This run uses the ASAP7 PDK with modified .lib files. The gates' delay, capacitance and power values were changed, so the results differ from those of the original ASAP7. The other PDK files (.lef, .gds, wire RC) are unchanged.

**config.mk**
```make
export PLATFORM = asap7
export DESIGN_NAME = prbs_req_arbiter
export DESIGN_NICKNAME = d
export VERILOG_FILES = /design/src/rtl/prbs_pkg.sv /design/src/rtl/prbs_lfsr32.sv /design/src/rtl/prbs_req_arbiter.sv
export SDC_FILE = /design/constraint.sdc
export NUM_CORES = 1
export LEC_CHECK = 0
export BUFFER_PORTS_ARGS = -buffer_cell BUFx2_ASAP7_75t_R
export CAP_MARGIN = 0
export CORE_MARGIN = 1
export CORE_UTILIZATION = 55
export CORNER = TC
export CTS_CLUSTER_SIZE = 25
export DETAILED_ROUTE_END_ITERATION = 6
export PLACE_DENSITY = 0.8
export RECOVER_POWER = 25
export SYNTH_ARGS = -nofsm -noshare
export SYNTH_HDL_FRONTEND = slang
export SYNTH_SLANG_ARGS = --single-unit
export TC_NLDM_LIB_FILES = /design/modified/asap7sc7p5t_AO_RVT_TT_nldm_211120.lib /design/modified/asap7sc7p5t_INVBUF_RVT_TT_nldm_220122.lib /design/modified/asap7sc7p5t_OA_RVT_TT_nldm_211120.lib /design/modified/asap7sc7p5t_SIMPLE_RVT_TT_nldm_211120.lib /design/modified/asap7sc7p5t_SEQ_RVT_TT_nldm_220123.lib
```
**constraint.sdc**
```tcl
# times in ps, capacitances in fF
create_clock -name clk -period 417 [get_ports clk]
set_input_delay 20.85 -clock clk [delete_from_list [all_inputs] [get_ports clk]]
set_output_delay 20.85 -clock clk [all_outputs]
set_load 2 [all_outputs]
```
**src/rtl/prbs_pkg.sv**
```systemverilog
// Purpose: shared constants, state encoding and seed helper for the PRBS request arbiter.
// Latency: none (definitions only).
// Backpressure: none (definitions only).
package prbs_pkg;

  localparam int          PRBS_W        = 32;
  localparam logic [31:0] PRBS_TAPS_DEF = 32'h8020_0003;  // x^32+x^22+x^2+x+1
  localparam logic [31:0] PRBS_SEED_DEF = 32'hACE1_2468;

  typedef enum logic {
    WARM = 1'b0,
    RUN  = 1'b1
  } arb_state_t;

  // An all-zero Galois state locks up, so a zero seed falls back to a known-good one.
  function automatic logic [PRBS_W-1:0] safe_seed(input logic [PRBS_W-1:0] val,
                                                  input logic [PRBS_W-1:0] fallback);
    return (val == '0) ? fallback : val;
  endfunction

endpackage

```
**src/rtl/prbs_lfsr32.sv**
```systemverilog
// Purpose: 32-bit Galois LFSR register with load and single-step controls.
// Latency: state updates on the edge after step/load; load has priority over step.
// Backpressure: none; the owner decides when to step.
module prbs_lfsr32
  import prbs_pkg::*;
#(
  parameter logic [PRBS_W-1:0] SEED = PRBS_SEED_DEF,
  parameter logic [PRBS_W-1:0] TAPS = PRBS_TAPS_DEF
) (
  input  logic              clk,
  input  logic              reset,
  input  logic              step,
  input  logic              load,
  input  logic [PRBS_W-1:0] load_val,
  output logic [PRBS_W-1:0] state
);

  // A zero SEED parameter would also lock up, so guard it the same way as runtime seeds.
  localparam logic [PRBS_W-1:0] SEED_SAFE = (SEED == '0) ? PRBS_SEED_DEF : SEED;

  // Reseed wins over a step; a step shifts right and folds the taps in when bit 0 falls out.
  always_ff @(posedge clk or posedge reset) begin
    if (reset) begin
      state <= SEED_SAFE;
    end else if (load) begin
      state <= safe_seed(load_val, SEED_SAFE);
    end else if (step) begin
      state <= (state >> 1) ^ (state[0] ? TAPS : '0);
    end
  end

endmodule

```
**src/rtl/prbs_req_arbiter.sv**
```systemverilog
// Purpose: round-robin share of one PRBS source among NUM_REQ requesters, with warm-up and reseed.
//          Optional per-requester grant counters when PRBS_ARB_STATS_EN is defined.
// Latency: req -> gnt/rdata one edge; WARMUP+1 cycles of busy after reset or reseed.
// Backpressure: requesters hold req until their gnt bit pulses; one grant per cycle, no idle gaps.
module prbs_req_arbiter
  import prbs_pkg::*;
#(
  parameter int                NUM_REQ = 4,
  parameter logic [PRBS_W-1:0] SEED    = PRBS_SEED_DEF,
  parameter logic [PRBS_W-1:0] TAPS    = PRBS_TAPS_DEF,
  parameter int                WARMUP  = 32,
  localparam int               IDXW    = (NUM_REQ > 1) ? $clog2(NUM_REQ) : 1
) (
  input  logic               clk,
  input  logic               reset,
  input  logic [NUM_REQ-1:0] req,
  output logic [NUM_REQ-1:0] gnt,
  output logic [PRBS_W-1:0]  rdata,
  input  logic               seed_load,
  input  logic [PRBS_W-1:0]  seed_val,
`ifdef PRBS_ARB_STATS_EN
  input  logic [IDXW-1:0]    stat_sel,
  output logic [15:0]        stat_cnt,
`endif
  output logic               busy
);

  localparam logic [7:0] WARM_INIT = 8'(WARMUP);

  arb_state_t          fsm_state;
  logic [7:0]          warm_cnt;
  logic [IDXW-1:0]     rr_ptr;
  logic [PRBS_W-1:0]   lfsr;

  logic                found;
  logic [IDXW-1:0]     pick_idx;
  logic [IDXW-1:0]     next_ptr;
  logic [NUM_REQ-1:0]  pick_onehot;
  logic                lfsr_step;
  logic                grant_now;

  // First requesting index at or after rr_ptr, wrapping modulo NUM_REQ.
  always_comb begin
    int              cand;
    logic [IDXW-1:0] cand_idx;
    found    = 1'b0;
    pick_idx = '0;
    cand     = 0;
    cand_idx = '0;
    for (int k = 0; k < NUM_REQ; k++) begin
      cand = int'(rr_ptr) + k;
      if (cand >= NUM_REQ) cand = cand - NUM_REQ;
      cand_idx = IDXW'(cand);
      if (!found && req[cand_idx]) begin
        found    = 1'b1;
        pick_idx = cand_idx;
      end
    end
  end

  // Pointer moves just past the winner; one-hot grant vector for the winner.
  always_comb begin
    next_ptr    = (int'(pick_idx) == NUM_REQ - 1) ? '0 : pick_idx + IDXW'(1);
    pick_onehot = NUM_REQ'(1) << pick_idx;
  end

  // A grant consumes the current word; warm-up burns words; a reseed suppresses both.
  always_comb begin
    grant_now = (fsm_state == RUN) && found && !seed_load;
    lfsr_step = !seed_load &&
                (((fsm_state == WARM) && (warm_cnt != 8'd0)) || grant_now);
  end

  prbs_lfsr32 #(
    .SEED (SEED),
    .TAPS (TAPS)
  ) u_lfsr (
    .clk      (clk),
    .reset    (reset),
    .step     (lfsr_step),
    .load     (seed_load),
    .load_val (seed_val),
    .state    (lfsr)
  );

  // Sequencer: warm-up countdown, round-robin grants, registered gnt/rdata/busy.
  always_ff @(posedge clk or posedge reset) begin
    if (reset) begin
      fsm_state <= WARM;
      warm_cnt  <= WARM_INIT;
      rr_ptr    <= '0;
      gnt       <= '0;
      rdata     <= '0;
      busy      <= 1'b1;
    end else if (seed_load) begin
      // Pending requests stay pending and rr_ptr is kept so fairness carries across the reseed.
      fsm_state <= WARM;
      warm_cnt  <= WARM_INIT;
      gnt       <= '0;
      busy      <= 1'b1;
    end else begin
      case (fsm_state)
        WARM: begin
          gnt <= '0;
          if (warm_cnt != 8'd0) begin
            warm_cnt <= warm_cnt - 8'd1;
          end else begin
            fsm_state <= RUN;
            busy      <= 1'b0;
          end
        end
        RUN: begin
          if (found) begin
            gnt    <= pick_onehot;
            rdata  <= lfsr;
            rr_ptr <= next_ptr;
          end else begin
            gnt <= '0;
          end
        end
        default: begin
          fsm_state <= WARM;
          gnt       <= '0;
          busy      <= 1'b1;
        end
      endcase
    end
  end

`ifdef PRBS_ARB_STATS_EN
  logic [15:0] stat_q [NUM_REQ];

  // Saturating per-requester grant counts; a reseed starts a fresh measurement window.
  always_ff @(posedge clk or posedge reset) begin
    if (reset) begin
      for (int i = 0; i < NUM_REQ; i++) stat_q[i] <= '0;
    end else if (seed_load) begin
      for (int i = 0; i < NUM_REQ; i++) stat_q[i] <= '0;
    end else if (grant_now && (stat_q[pick_idx] != 16'hFFFF)) begin
      stat_q[pick_idx] <= stat_q[pick_idx] + 16'd1;
    end
  end

  // Out-of-range selects read as zero rather than aliasing another requester.
  always_comb begin
    stat_cnt = '0;
    if (int'(stat_sel) < NUM_REQ) stat_cnt = stat_q[stat_sel];
  end
`endif

endmodule

```
**asap7_excerpts/config.mk**
```make
# Excerpt of asap7/config.mk
# The design's config.mk overrides what is set with ?=.
export DONT_USE_CELLS          = *x1p*_ASAP7* *xp*_ASAP7*
export DONT_USE_CELLS          += SDF* ICG*
export IO_PLACER_H             ?= M4
export IO_PLACER_V             ?= M5
export MIN_ROUTING_LAYER       ?= M2
export MIN_CLK_ROUTING_LAYER   ?= M4
export MAX_ROUTING_LAYER       ?= M7
```
**asap7_excerpts/tech.lef**
```lef
# Excerpt of asap7/lef/asap7_tech_1x_201209.lef
LAYER M2
  TYPE ROUTING ;
  DIRECTION HORIZONTAL ;
  WIDTH 0.018 ;
  PITCH 0.045 0.036 ;
END M2
LAYER M3
  TYPE ROUTING ;
  DIRECTION VERTICAL ;
  PITCH 0.036 ;
  WIDTH 0.018 ;
END M3
LAYER M4
  TYPE ROUTING ;
  DIRECTION HORIZONTAL ;
  PITCH 0.048 ;
  WIDTH 0.024 ;
END M4
LAYER M5
  TYPE ROUTING ;
  DIRECTION VERTICAL ;
  PITCH 0.048 ;
  WIDTH 0.024 ;
END M5
LAYER M6
  TYPE ROUTING ;
  DIRECTION HORIZONTAL ;
  PITCH 0.064 ;
  WIDTH 0.032 ;
END M6
LAYER M7
  TYPE ROUTING ;
  DIRECTION VERTICAL ;
  PITCH 0.064 ;
  WIDTH 0.032 ;
  TYPE ROUTING ;
  DIRECTION VERTICAL ;
END M7
# Excerpt of asap7/lef/asap7sc7p5t_28_R_1x_220121a.lef
SITE asap7sc7p5t
  CLASS CORE ;
  SIZE 0.054 BY 0.270 ;
END asap7sc7p5t
```
**asap7_excerpts/setRC.tcl**
```tcl
# Excerpt of asap7/setRC.tcl
# Resistance in kohm and capacitance in fF, per um of wire. Final timing uses extracted values instead.
set_layer_rc -layer M2 -resistance 4.62311E-02 -capacitance 1.84542E-01
set_layer_rc -layer M3 -resistance 3.63251E-02 -capacitance 1.53955E-01
set_layer_rc -layer M4 -resistance 2.03083E-02 -capacitance 1.89434E-01
set_layer_rc -layer M5 -resistance 1.93005E-02 -capacitance 1.71593E-01
set_layer_rc -layer M6 -resistance 1.18619E-02 -capacitance 1.76146E-01
set_layer_rc -layer M7 -resistance 1.25311E-02 -capacitance 1.47030E-01
set_wire_rc -signal -resistance 3.23151E-02 -capacitance 1.73323E-01
set_wire_rc -clock -resistance 5.13971E-02 -capacitance 1.44549E-01
```
**asap7_excerpts/modified/cells.lib**
```liberty
/* modified .lib (not the original values) */
/* Excerpt of the modified library that the flow read. Cells: for some kinds of gate, the type with
   the most total area after synthesis. It also covers part of the worst setup path after layout.
   Delay tables are given for some arcs of that path, cut to the rows and columns near its slews and
   loads. Of an arc's conditions, only those that set its delay on the path are kept. The other
   tables are samples, cut to their first index points. All files have the units and conditions of
   the first. Other cells, attributes and tables are omitted. */
/* /design/modified/asap7sc7p5t_AO_RVT_TT_nldm_211120.lib (modified) */
library (asap7sc7p5t_AO_RVT_TT_nldm_211120) {
  delay_model : table_lookup;
  capacitive_load_unit (1,ff);
  leakage_power_unit : "1pW";
  time_unit : "1ps";
  voltage_unit : "1V";
  input_threshold_pct_fall : 50;
  input_threshold_pct_rise : 50;
  nom_voltage : 0.7;
  output_threshold_pct_fall : 50;
  output_threshold_pct_rise : 50;
  slew_lower_threshold_pct_fall : 10;
  slew_lower_threshold_pct_rise : 10;
  slew_upper_threshold_pct_fall : 90;
  slew_upper_threshold_pct_rise : 90;
  lu_table_template (delay_template_7x7_x1) {
    variable_1 : input_net_transition;
    variable_2 : total_output_net_capacitance;
  }
  cell (AOI21x1_ASAP7_75t_R) {
    area : 0.11664;
    leakage_power () {
      value : 190.439;
    }
    pin (Y) {
      direction : output;
      function : "(!A1 * !B) + (!A2 * !B)";
      max_capacitance : 23.04;
      timing () {
        related_pin : "A1";
        timing_sense : negative_unate;
        timing_type : combinational;
        cell_fall (delay_template_7x7_x1) {
          index_1 ("20, 40, 80");
          index_2 ("0.72, 1.44, 2.88");
          values ( \
            "18.952, 22.9095, 29.5997", \
            "24.5222, 29.8484, 38.5869", \
            "31.7029, 38.8796, 50.3371" \
          );
        }
      }
      timing () {
        related_pin : "B";
        timing_sense : negative_unate;
        timing_type : combinational;
        when : "(A1 * !A2)";
        cell_rise (delay_template_7x7_x1) {
          index_1 ("10, 20");
          index_2 ("0.36, 0.72, 1.44");
          values ( \
            "15.8692, 18.1013, 22.6383", \
            "20.1387, 22.9161, 27.6016" \
          );
        }
      }
    }
    pin (A1) {
      direction : input;
      capacitance : 0.745388;
    }
    pin (A2) {
      direction : input;
      capacitance : 0.645404;
    }
    pin (B) {
      direction : input;
      capacitance : 0.760028;
    }
  }
}
/* /design/modified/asap7sc7p5t_INVBUF_RVT_TT_nldm_220122.lib (modified) */
library (asap7sc7p5t_INVBUF_RVT_TT_nldm_211120) {
  lu_table_template (delay_template_7x7_x1) {
    variable_1 : input_net_transition;
    variable_2 : total_output_net_capacitance;
  }
  cell (BUFx2_ASAP7_75t_R) {
    area : 0.0729;
    leakage_power () {
      value : 115.962;
    }
    pin (Y) {
      direction : output;
      function : "A";
      max_capacitance : 92.16;
    }
    pin (A) {
      direction : input;
      capacitance : 0.528936;
    }
  }
  cell (BUFx3_ASAP7_75t_R) {
    area : 0.08748;
    pin (Y) {
      direction : output;
      function : "A";
      max_capacitance : 92.16;
      timing () {
        related_pin : "A";
        timing_sense : positive_unate;
        timing_type : combinational;
        cell_fall (delay_template_7x7_x1) {
          index_1 ("10, 20, 40");
          index_2 ("11.52, 23.04, 46.08, 92.16");
          values ( \
            "28.8265, 40.635, 63.9519, 110.422", \
            "32.0628, 43.8605, 67.1528, 113.619", \
            "38.2372, 49.9237, 73.1764, 119.632" \
          );
        }
      }
    }
    pin (A) {
      direction : input;
      capacitance : 0.623294;
    }
  }
  cell (INVx1_ASAP7_75t_R) {
    area : 0.04374;
    leakage_power () {
      value : 85.9468;
    }
    pin (Y) {
      direction : output;
      function : "!A";
      max_capacitance : 46.08;
      timing () {
        related_pin : "A";
        timing_sense : negative_unate;
        timing_type : combinational;
        cell_rise (delay_template_7x7_x1) {
          index_1 ("5, 10");
          index_2 ("0.72, 1.44");
          values ( \
            "5.94015, 8.46348", \
            "7.48145, 9.98967" \
          );
        }
      }
    }
    pin (A) {
      direction : input;
      capacitance : 0.644725;
    }
  }
}
/* /design/modified/asap7sc7p5t_OA_RVT_TT_nldm_211120.lib (modified) */
library (asap7sc7p5t_OA_RVT_TT_nldm_211120) {
  lu_table_template (delay_template_7x7_x1) {
    variable_1 : input_net_transition;
    variable_2 : total_output_net_capacitance;
  }
  power_lut_template (power_template_7x7_x1) {
    variable_1 : input_transition_time;
    variable_2 : total_output_net_capacitance;
  }
  cell (OA211x2_ASAP7_75t_R) {
    area : 0.11664;
    pin (Y) {
      direction : output;
      function : "(A1 * B * C) + (A2 * B * C)";
      max_capacitance : 92.16;
      timing () {
        related_pin : "B";
        timing_sense : positive_unate;
        timing_type : combinational;
        when : "(A1 * A2 * C)";
        cell_fall (delay_template_7x7_x1) {
          index_1 ("40, 80");
          index_2 ("1.44, 2.88, 5.76");
          values ( \
            "42.955, 46.528, 52.364", \
            "55.4918, 59.1639, 64.9755" \
          );
        }
      }
    }
    pin (A1) {
      direction : input;
      capacitance : 0.473449;
    }
    pin (A2) {
      direction : input;
      capacitance : 0.501401;
    }
    pin (B) {
      direction : input;
      capacitance : 0.381998;
    }
    pin (C) {
      direction : input;
      capacitance : 0.39232;
    }
  }
  cell (OA21x2_ASAP7_75t_R) {
    area : 0.10206;
    leakage_power () {
      value : 248.951;
    }
    pin (Y) {
      direction : output;
      function : "(A1 * B) + (A2 * B)";
      max_capacitance : 92.16;
      internal_power () {
        related_pin : "B";
        when : "(!A1 * A2)";
        rise_power (power_template_7x7_x1) {
          index_1 ("5, 10");
          index_2 ("1.44, 2.88, 5.76");
          values ( \
            "0.200809, 0.210513, 0.220359", \
            "0.196528, 0.20594, 0.216037" \
          );
        }
      }
    }
    pin (A1) {
      direction : input;
      capacitance : 0.538043;
    }
    pin (A2) {
      direction : input;
      capacitance : 0.567344;
    }
    pin (B) {
      direction : input;
      capacitance : 0.555474;
    }
  }
}
/* /design/modified/asap7sc7p5t_SIMPLE_RVT_TT_nldm_211120.lib (modified) */
library (asap7sc7p5t_SIMPLE_RVT_TT_nldm_211120) {
  lu_table_template (delay_template_7x7_x1) {
    variable_1 : input_net_transition;
    variable_2 : total_output_net_capacitance;
  }
  power_lut_template (power_template_7x7_x1) {
    variable_1 : input_transition_time;
    variable_2 : total_output_net_capacitance;
  }
  cell (AND3x1_ASAP7_75t_R) {
    area : 0.08748;
    leakage_power () {
      value : 83.6308;
    }
    pin (Y) {
      direction : output;
      function : "(A * B * C)";
      max_capacitance : 46.08;
    }
    pin (A) {
      direction : input;
      capacitance : 0.566165;
    }
    pin (B) {
      direction : input;
      capacitance : 0.530894;
    }
    pin (C) {
      direction : input;
      capacitance : 0.530198;
    }
  }
  cell (AND4x2_ASAP7_75t_R) {
    area : 0.11664;
    pin (Y) {
      direction : output;
      function : "(A * B * C * D)";
      max_capacitance : 92.16;
      timing () {
        related_pin : "A";
        timing_sense : positive_unate;
        timing_type : combinational;
        cell_rise (delay_template_7x7_x1) {
          index_1 ("40, 80");
          index_2 ("2.88, 5.76");
          values ( \
            "64.7633, 75.3121", \
            "77.2518, 88.0299" \
          );
        }
      }
    }
    pin (A) {
      direction : input;
      capacitance : 0.570338;
    }
    pin (B) {
      direction : input;
      capacitance : 0.529109;
    }
    pin (C) {
      direction : input;
      capacitance : 0.526736;
    }
    pin (D) {
      direction : input;
      capacitance : 0.543183;
    }
  }
  cell (NAND2x1_ASAP7_75t_R) {
    area : 0.08748;
    leakage_power () {
      value : 102.184;
    }
    pin (Y) {
      direction : output;
      function : "(!A) + (!B)";
      max_capacitance : 46.08;
      timing () {
        related_pin : "A";
        timing_sense : negative_unate;
        timing_type : combinational;
        cell_rise (delay_template_7x7_x1) {
          index_1 ("5, 10");
          index_2 ("0.72, 1.44");
          values ( \
            "14.2166, 18.2776", \
            "16.5667, 20.761" \
          );
        }
      }
      internal_power () {
        related_pin : "B";
        rise_power (power_template_7x7_x1) {
          index_1 ("5, 10");
          index_2 ("0.72, 1.44, 2.88");
          values ( \
            "0.219101, 0.227817, 0.234876", \
            "0.210482, 0.21731, 0.225209" \
          );
        }
      }
    }
    pin (A) {
      direction : input;
      capacitance : 0.910968;
    }
    pin (B) {
      direction : input;
      capacitance : 0.911105;
    }
  }
  cell (NOR3x1_ASAP7_75t_R) {
    area : 0.16038;
    leakage_power () {
      value : 133.971;
    }
    pin (Y) {
      direction : output;
      function : "(!A * !B * !C)";
      max_capacitance : 46.08;
      timing () {
        related_pin : "A";
        timing_sense : negative_unate;
        timing_type : combinational;
        cell_rise (delay_template_7x7_x1) {
          index_1 ("5, 10");
          index_2 ("0.72, 1.44");
          values ( \
            "9.43825, 12.5156", \
            "10.8254, 13.9881" \
          );
        }
      }
    }
    pin (A) {
      direction : input;
      capacitance : 1.27636;
    }
    pin (B) {
      direction : input;
      capacitance : 1.23986;
    }
    pin (C) {
      direction : input;
      capacitance : 1.19814;
    }
  }
  cell (OR3x1_ASAP7_75t_R) {
    area : 0.08748;
    pin (Y) {
      direction : output;
      function : "(A) + (B) + (C)";
      max_capacitance : 46.08;
      timing () {
        related_pin : "C";
        timing_sense : positive_unate;
        timing_type : combinational;
        cell_fall (delay_template_7x7_x1) {
          index_1 ("20, 40, 80");
          index_2 ("0.72, 1.44");
          values ( \
            "33.3439, 37.1871", \
            "37.2899, 41.171", \
            "42.9402, 46.9862" \
          );
        }
      }
    }
    pin (A) {
      direction : input;
      capacitance : 0.485037;
    }
    pin (B) {
      direction : input;
      capacitance : 0.453511;
    }
    pin (C) {
      direction : input;
      capacitance : 0.453745;
    }
  }
  cell (OR4x1_ASAP7_75t_R) {
    area : 0.10206;
    leakage_power () {
      value : 95.9331;
    }
    pin (Y) {
      direction : output;
      function : "(A) + (B) + (C) + (D)";
      max_capacitance : 46.08;
    }
    pin (A) {
      direction : input;
      capacitance : 0.488864;
    }
    pin (B) {
      direction : input;
      capacitance : 0.452521;
    }
    pin (C) {
      direction : input;
      capacitance : 0.449177;
    }
    pin (D) {
      direction : input;
      capacitance : 0.46513;
    }
  }
  cell (TIEHIx1_ASAP7_75t_R) {
    area : 0.04374;
    leakage_power () {
      value : 1.11358;
    }
    pin (H) {
      direction : output;
      function : "1";
    }
  }
  cell (XNOR2x2_ASAP7_75t_R) {
    area : 0.16038;
    leakage_power () {
      value : 272.018;
    }
    pin (Y) {
      direction : output;
      function : "(A * B) + (!A * !B)";
      max_capacitance : 92.16;
      timing () {
        related_pin : "A";
        timing_sense : positive_unate;
        timing_type : combinational;
        when : "B";
        cell_rise (delay_template_7x7_x1) {
          index_1 ("5, 10, 20");
          index_2 ("1.44, 2.88");
          values ( \
            "23.6847, 27.6819", \
            "24.9335, 28.9302", \
            "27.3651, 31.3484" \
          );
        }
      }
    }
    pin (A) {
      direction : input;
      capacitance : 0.933749;
    }
    pin (B) {
      direction : input;
      capacitance : 0.902734;
    }
  }
}
/* /design/modified/asap7sc7p5t_SEQ_RVT_TT_nldm_220123.lib (modified) */
library (asap7sc7p5t_SEQ_RVT_TT_nldm_220123) {
  lu_table_template (delay_template_7x7) {
    variable_1 : input_net_transition;
    variable_2 : total_output_net_capacitance;
  }
  power_lut_template (passive_power_template_7x1) {
    variable_1 : input_transition_time;
  }
  cell (DFFASRHQNx1_ASAP7_75t_R) {
    area : 0.37908;
    leakage_power () {
      value : 398.206;
    }
    pin (QN) {
      direction : output;
      function : "IQN";
      max_capacitance : 46.08;
      timing () {
        related_pin : "CLK";
        timing_sense : non_unate;
        timing_type : rising_edge;
        cell_rise (delay_template_7x7) {
          index_1 ("20, 40, 80");
          index_2 ("2.88, 5.76");
          values ( \
            "89.0193, 106.93", \
            "96.0984, 114.014", \
            "106.135, 124.05" \
          );
        }
      }
    }
    pin (CLK) {
      direction : input;
      capacitance : 0.370319;
      internal_power () {
        when : "(!D * !RESETN * !SETN * !QN)";
        rise_power (passive_power_template_7x1) {
          index_1 ("5, 10");
          values ( \
            "0.19759, 0.19544" \
          );
        }
      }
    }
    pin (D) {
      direction : input;
      capacitance : 0.449343;
    }
    pin (RESETN) {
      direction : input;
      capacitance : 0.591832;
    }
    pin (SETN) {
      direction : input;
      capacitance : 0.86356;
    }
    ff (IQN,IQNN) {
      clear : "!SETN";
      clocked_on : "CLK";
      next_state : "!D";
      preset : "!RESETN";
    }
  }
}
```
Results with the modified .lib:
The excerpt's cells in the synthesized netlist
{ "synth_cells_by_type": {"columns": ["lib_cell", "n", "total_area_um2"], "rows": [
  ["DFFASRHQNx1", 80, 30.326],
  ["NAND2x1", 53, 4.636],
  ["OA21x2", 36, 3.674],
  ["INVx1", 61, 2.668],
  ["AOI21x1", 21, 2.449],
  ["OA211x2", 19, 2.216],
  ["AND3x1", 20, 1.750],
  ["BUFx2", 21, 1.531],
  ["XNOR2x2", 6, 0.962],
  ["OR4x1", 6, 0.612],
  ["NOR3x1", 2, 0.321],
  ["BUFx3", 3, 0.262],
  ["OR3x1", 2, 0.175],
  ["AND4x2", 1, 0.117],
  ["TIEHIx1", 1, 0.044],
  ["other types (14)", 55, 6.342],
  ["total", 387, 58.087]
]} }

Cell delays on the worst setup path of the routed design
Loads are pin plus wire capacitance. Wire resistance can move a delay away from a plain table lookup.
{ "layout_launch": {"path_type": "register to register", "launch_clock_arrival_ps": 57.7} }
{ "layout_path_arcs": {"columns": ["lib_cell", "arc", "edge_in_out", "input_wire_delay_ps", "in_slew_ps", "load_cap_fF", "cell_delay_ps"], "rows": [
  ["DFFASRHQNx1", "CLK to QN", "rise to rise", 0.0, 28.0, 3.83, 97.6],
  ["AND4x2", "A to Y", "rise to rise", 0.5, 61.8, 3.53, 73.9],
  ["AOI21x1", "A1 to Y", "rise to fall", 0.3, 37.6, 2.46, 35.0],
  ["OR3x1", "C to Y", "fall to fall", 0.2, 40.6, 0.66, 37.0],
  ["BUFx3", "A to Y", "fall to fall", 0.0, 12.6, 27.70, 43.6],
  ["OA211x2", "B to Y", "fall to fall", 6.2, 70.0, 1.01, 51.2],
  ["AOI21x1", "B to Y", "fall to rise", 0.1, 13.3, 0.53, 18.4]
]} }
{ "layout_path_end": {"t_arrival_ps": 421.6, "required_time_ps": 451.8, "setup_slack_ps": 30.2} }

Results with the modified .lib:
==> results by group <==
Outcome
  – Status: finished with violations
  – Failing checks: max-capacitance violations, max-slew violations

Run
  – Max-cap violations: 1

Critical path
  – Crit start category: register
  – Top Family by Delay on Critical Path: simple AND/OR/NAND/NOR gates
  – Worst r2r src: warm_cnt[0]
  – Worst Setup SP: warm_cnt[0]
  – R2r endpoint: u_lfsr.state[8]
  – Critical Path AT: 422 ps
  – Critical Path RT: 452 ps
  – Nature of the critical path endpoint: register
  – R2R depth: 6
  – CP Depth: 6
  – Crit path kind: reg -> reg
  – Setup crit end: u_lfsr.state[8]
  – Worst Path Max Fanout: 32
  – CP most frequent cell: AOI21x1
  – Max incr delay on CP: 98 ps
  – R2r setup slk: 30 ps
  – CP max stage cell: DFFASRHQNx1
  – Critical path, cell by cell: AND4x2 -> AOI21x1 -> OR3x1 -> BUFx3 -> OA211x2 -> AOI21x1
  – Buf/Inv on CP: 1

Global routing
  – Grt ovf: 0
  – Largest net degree at the start of global routing: 67
  – Vias in the first global route: 3844
  – Total track usage: 9.25%
  – First-pass GRT wire length: 1780 µm

Routing
  – Pre-antenna DRT Iters: 4
  – Via/cell ratio: 6.49
  – Antenna-violating nets left: 0
  – DRC Markers: 0
  – WL per Instance: 1.72 µm
  – Post-Route WL: 1110 µm
  – Iter 0 DRT Violations: 127
  – Vias: 4183

Timing
  – Finish-stage setup viols: 0
  – Min Clock Period, post-route: 387 ps
  – Worst slew pin tran: 399 ps
  – Peak Freq: 2590 MHz
  – Final WS setup: 30.2 ps
  – Min Hold Slack: 6.37 ps
  – Final Max Tran Viols: 61
  – Relative slew slack: -24.8%
  – RSZ-0062 raised after global routing: no
  – Total Neg Setup Slack: 0 ps
  – Final worst-path cycle share: 92.8%
  – Final Hold Viols: 0
  – Clock skew: 5.50 ps

Power and ir drop
  – VDD IR max: 3.96 mV
  – Leakage: 54.1 nW
  – Total power density per cell area: 11400 mW/mm²

Yosys
  – #FFs+latches synth: 80
  – Adder-cell area share of the yosys netlist: 0%
  – Post-synthesis cell area: 58.1 µm²
  – Mapped Avg Cell Area: 0.150 µm²
  – Sequential element share of the synthesized area: 52.2%
  – Number of synthesis warnings: 1
  – Post-synth top cells: DFFASRHQNx1, INVx1, NAND2x1, OA21x2
  – Synth cell types: 29
  – Top cells by area, synth: DFFASRHQNx1, NAND2x1, OA21x2
  – Simple-gate share of the synthesized area: 15.5%
  – Async SR Flop Fraction: 100%
  – Ys flop type: DFFASRHQNx1
  – Area leader, netlist: DFFASRHQNx1
  – Complex-gate fraction of the synthesized area: 22.1%
  – Yosys top cell area share: 52.2%
  – Main combinational cell family by area after synthesis: compound AO/OA/AOI/OAI gates
  – Most frequent cell after synthesis: DFFASRHQNx1
  – Cells after Synth: 387
  – XOR/XNOR share of the synthesized area: 2.21%

Die
  – Core ar.: 102 µm²
  – Io pins: 76
  – Die footprint: 151 µm²
  – Die Wd: 12.3 µm
  – Rows: 37
  – Starting Density: 57.0%
  – Die height: 12.3 µm

Placement
  – Post-place setup slack: 36.0 ps
  – GPL Wtd Cong: 0.565
  – I/O Buffers: 75
  – Detailed placement HPWL: 768 µm
  – Placed Area: 67.9 µm²

Clock tree
  – Setup Buffers After CTS: 0
  – CTS Buffer Depth: 2
  – H-tree levels: 3
  – Post-CTS resize count: 0
  – Hold_buf cts: 23
  – Clk Latency, worst-skew pair: 59 ps
  – CTS Sinks: 80
  – Clock root cell: BUFx2
  – CTS buffer count: 9
  – TritonCTS clock tree: done
  – Clk pin slew, worst setup/hold paths: 28 ps

Cells and area
  – # diodes: 0
  – Fin nets: 605
  – Fill cell total of the finished layout: 498
  – Register area: 30.3 µm²
  – Fraction of layout cells with a size suffix above 1: 34.7%
  – Area of the multi-input gates: 23.1 µm²
  – Post-route cell area: 71.4 µm²
  – Area grow syn2layout: 22.9%

Min path
  – Hold Crit Class: in -> reg
  – Hold path depth: 4
-- layout make-up --
class	count	share of cell area, %
Sequential cell	80	42.5
Multi-Input combinational cell	220	32.4
Timing Repair Buffer	114	11.9
Tie cell	80	4.90
Inverter	61	3.74
Tap cell	74	3.02
Clock buffer	10	1.12
Clock inverter	6	0.470
-- worst register-to-register path, stage by stage, from the launching register on --
cell         delay (ps)
DFFASRHQNx1          98
AND4x2               74
AOI21x1              35
OR3x1                37
BUFx3                44
OA211x2              57
AOI21x1              19
-- per-layer routing --
metal,GRT usage (%),routed length [µm],vias to the layer above,share of wire [%]
M2,20.1,366,2220,33
M3,18.1,556,326,50
M4,2.98,120,70,11
M5,4.62,63,0,5.7
M7,0,0,-,0
M1,-,-,1567,-
M6,0,0,0,0
-- through the flow --
stage,util [%],power [mW],std cells
4_1_cts,69.4,0.815,636
3_3_place_gp,66.6,0.712,597
5_1_grt,70.0,0.849,645
6_report,70.0,0.812,645
2_1_floorplan,-,0.639,466
3_5_place_dp,66.6,0.720,597
-- worst min path at each step --
stage / to / slack (ps) / from
2_1_floorplan: u_lfsr.state[2] / 46 / seed_val[2]
3_3_place_gp: fsm_state / 42 / seed_load
3_5_place_dp: fsm_state / 41 / seed_load
4_1_cts: u_lfsr.state[16] / 0.001 / seed_val[16]
5_1_grt: u_lfsr.state[26] / 0.5 / seed_val[26]
6_report: warm_cnt[7] / 6 / seed_load
-- power breakdown --
part	internal, mW	switching (mW)	total [mW]	leakage, nW
Clock	0.0264	0.0654	0.0918	1.17
Combinational	0.227	0.170	0.397	33.6
Sequential	0.258	0.0656	0.324	19.3
Total	0.511	0.301	0.812	54.1
-- registers in the layout (all words and copies together), names as in the netlist --
register / flops
rdata: 32
busy: 1
rr_ptr: 2
u_lfsr.state: 32
gnt: 4
fsm_state: 1
warm_cnt: 8
-- cells by family after synthesis --
group,Yosys count
AND/OR/NAND/NOR,98
flip-flops,80
other,1
XOR/XNOR,8
AO/OA/AOI/OAI,114
buffers and inverters,86
-- placed cells by master (no fill, tap or decap), drive strengths merged, types with 6 or more instances in the layout --
cell type / n
BUF: 124
TIEHI: 80
AND3: 20
XNOR2: 6
AOI21: 21
NAND2: 53
OA211: 19
AO21: 18
OAI22: 13
INV: 67
DFFASRHQN: 80
OR4: 6
OA21: 36
Note: power is estimated with default switching activity, not from simulation.
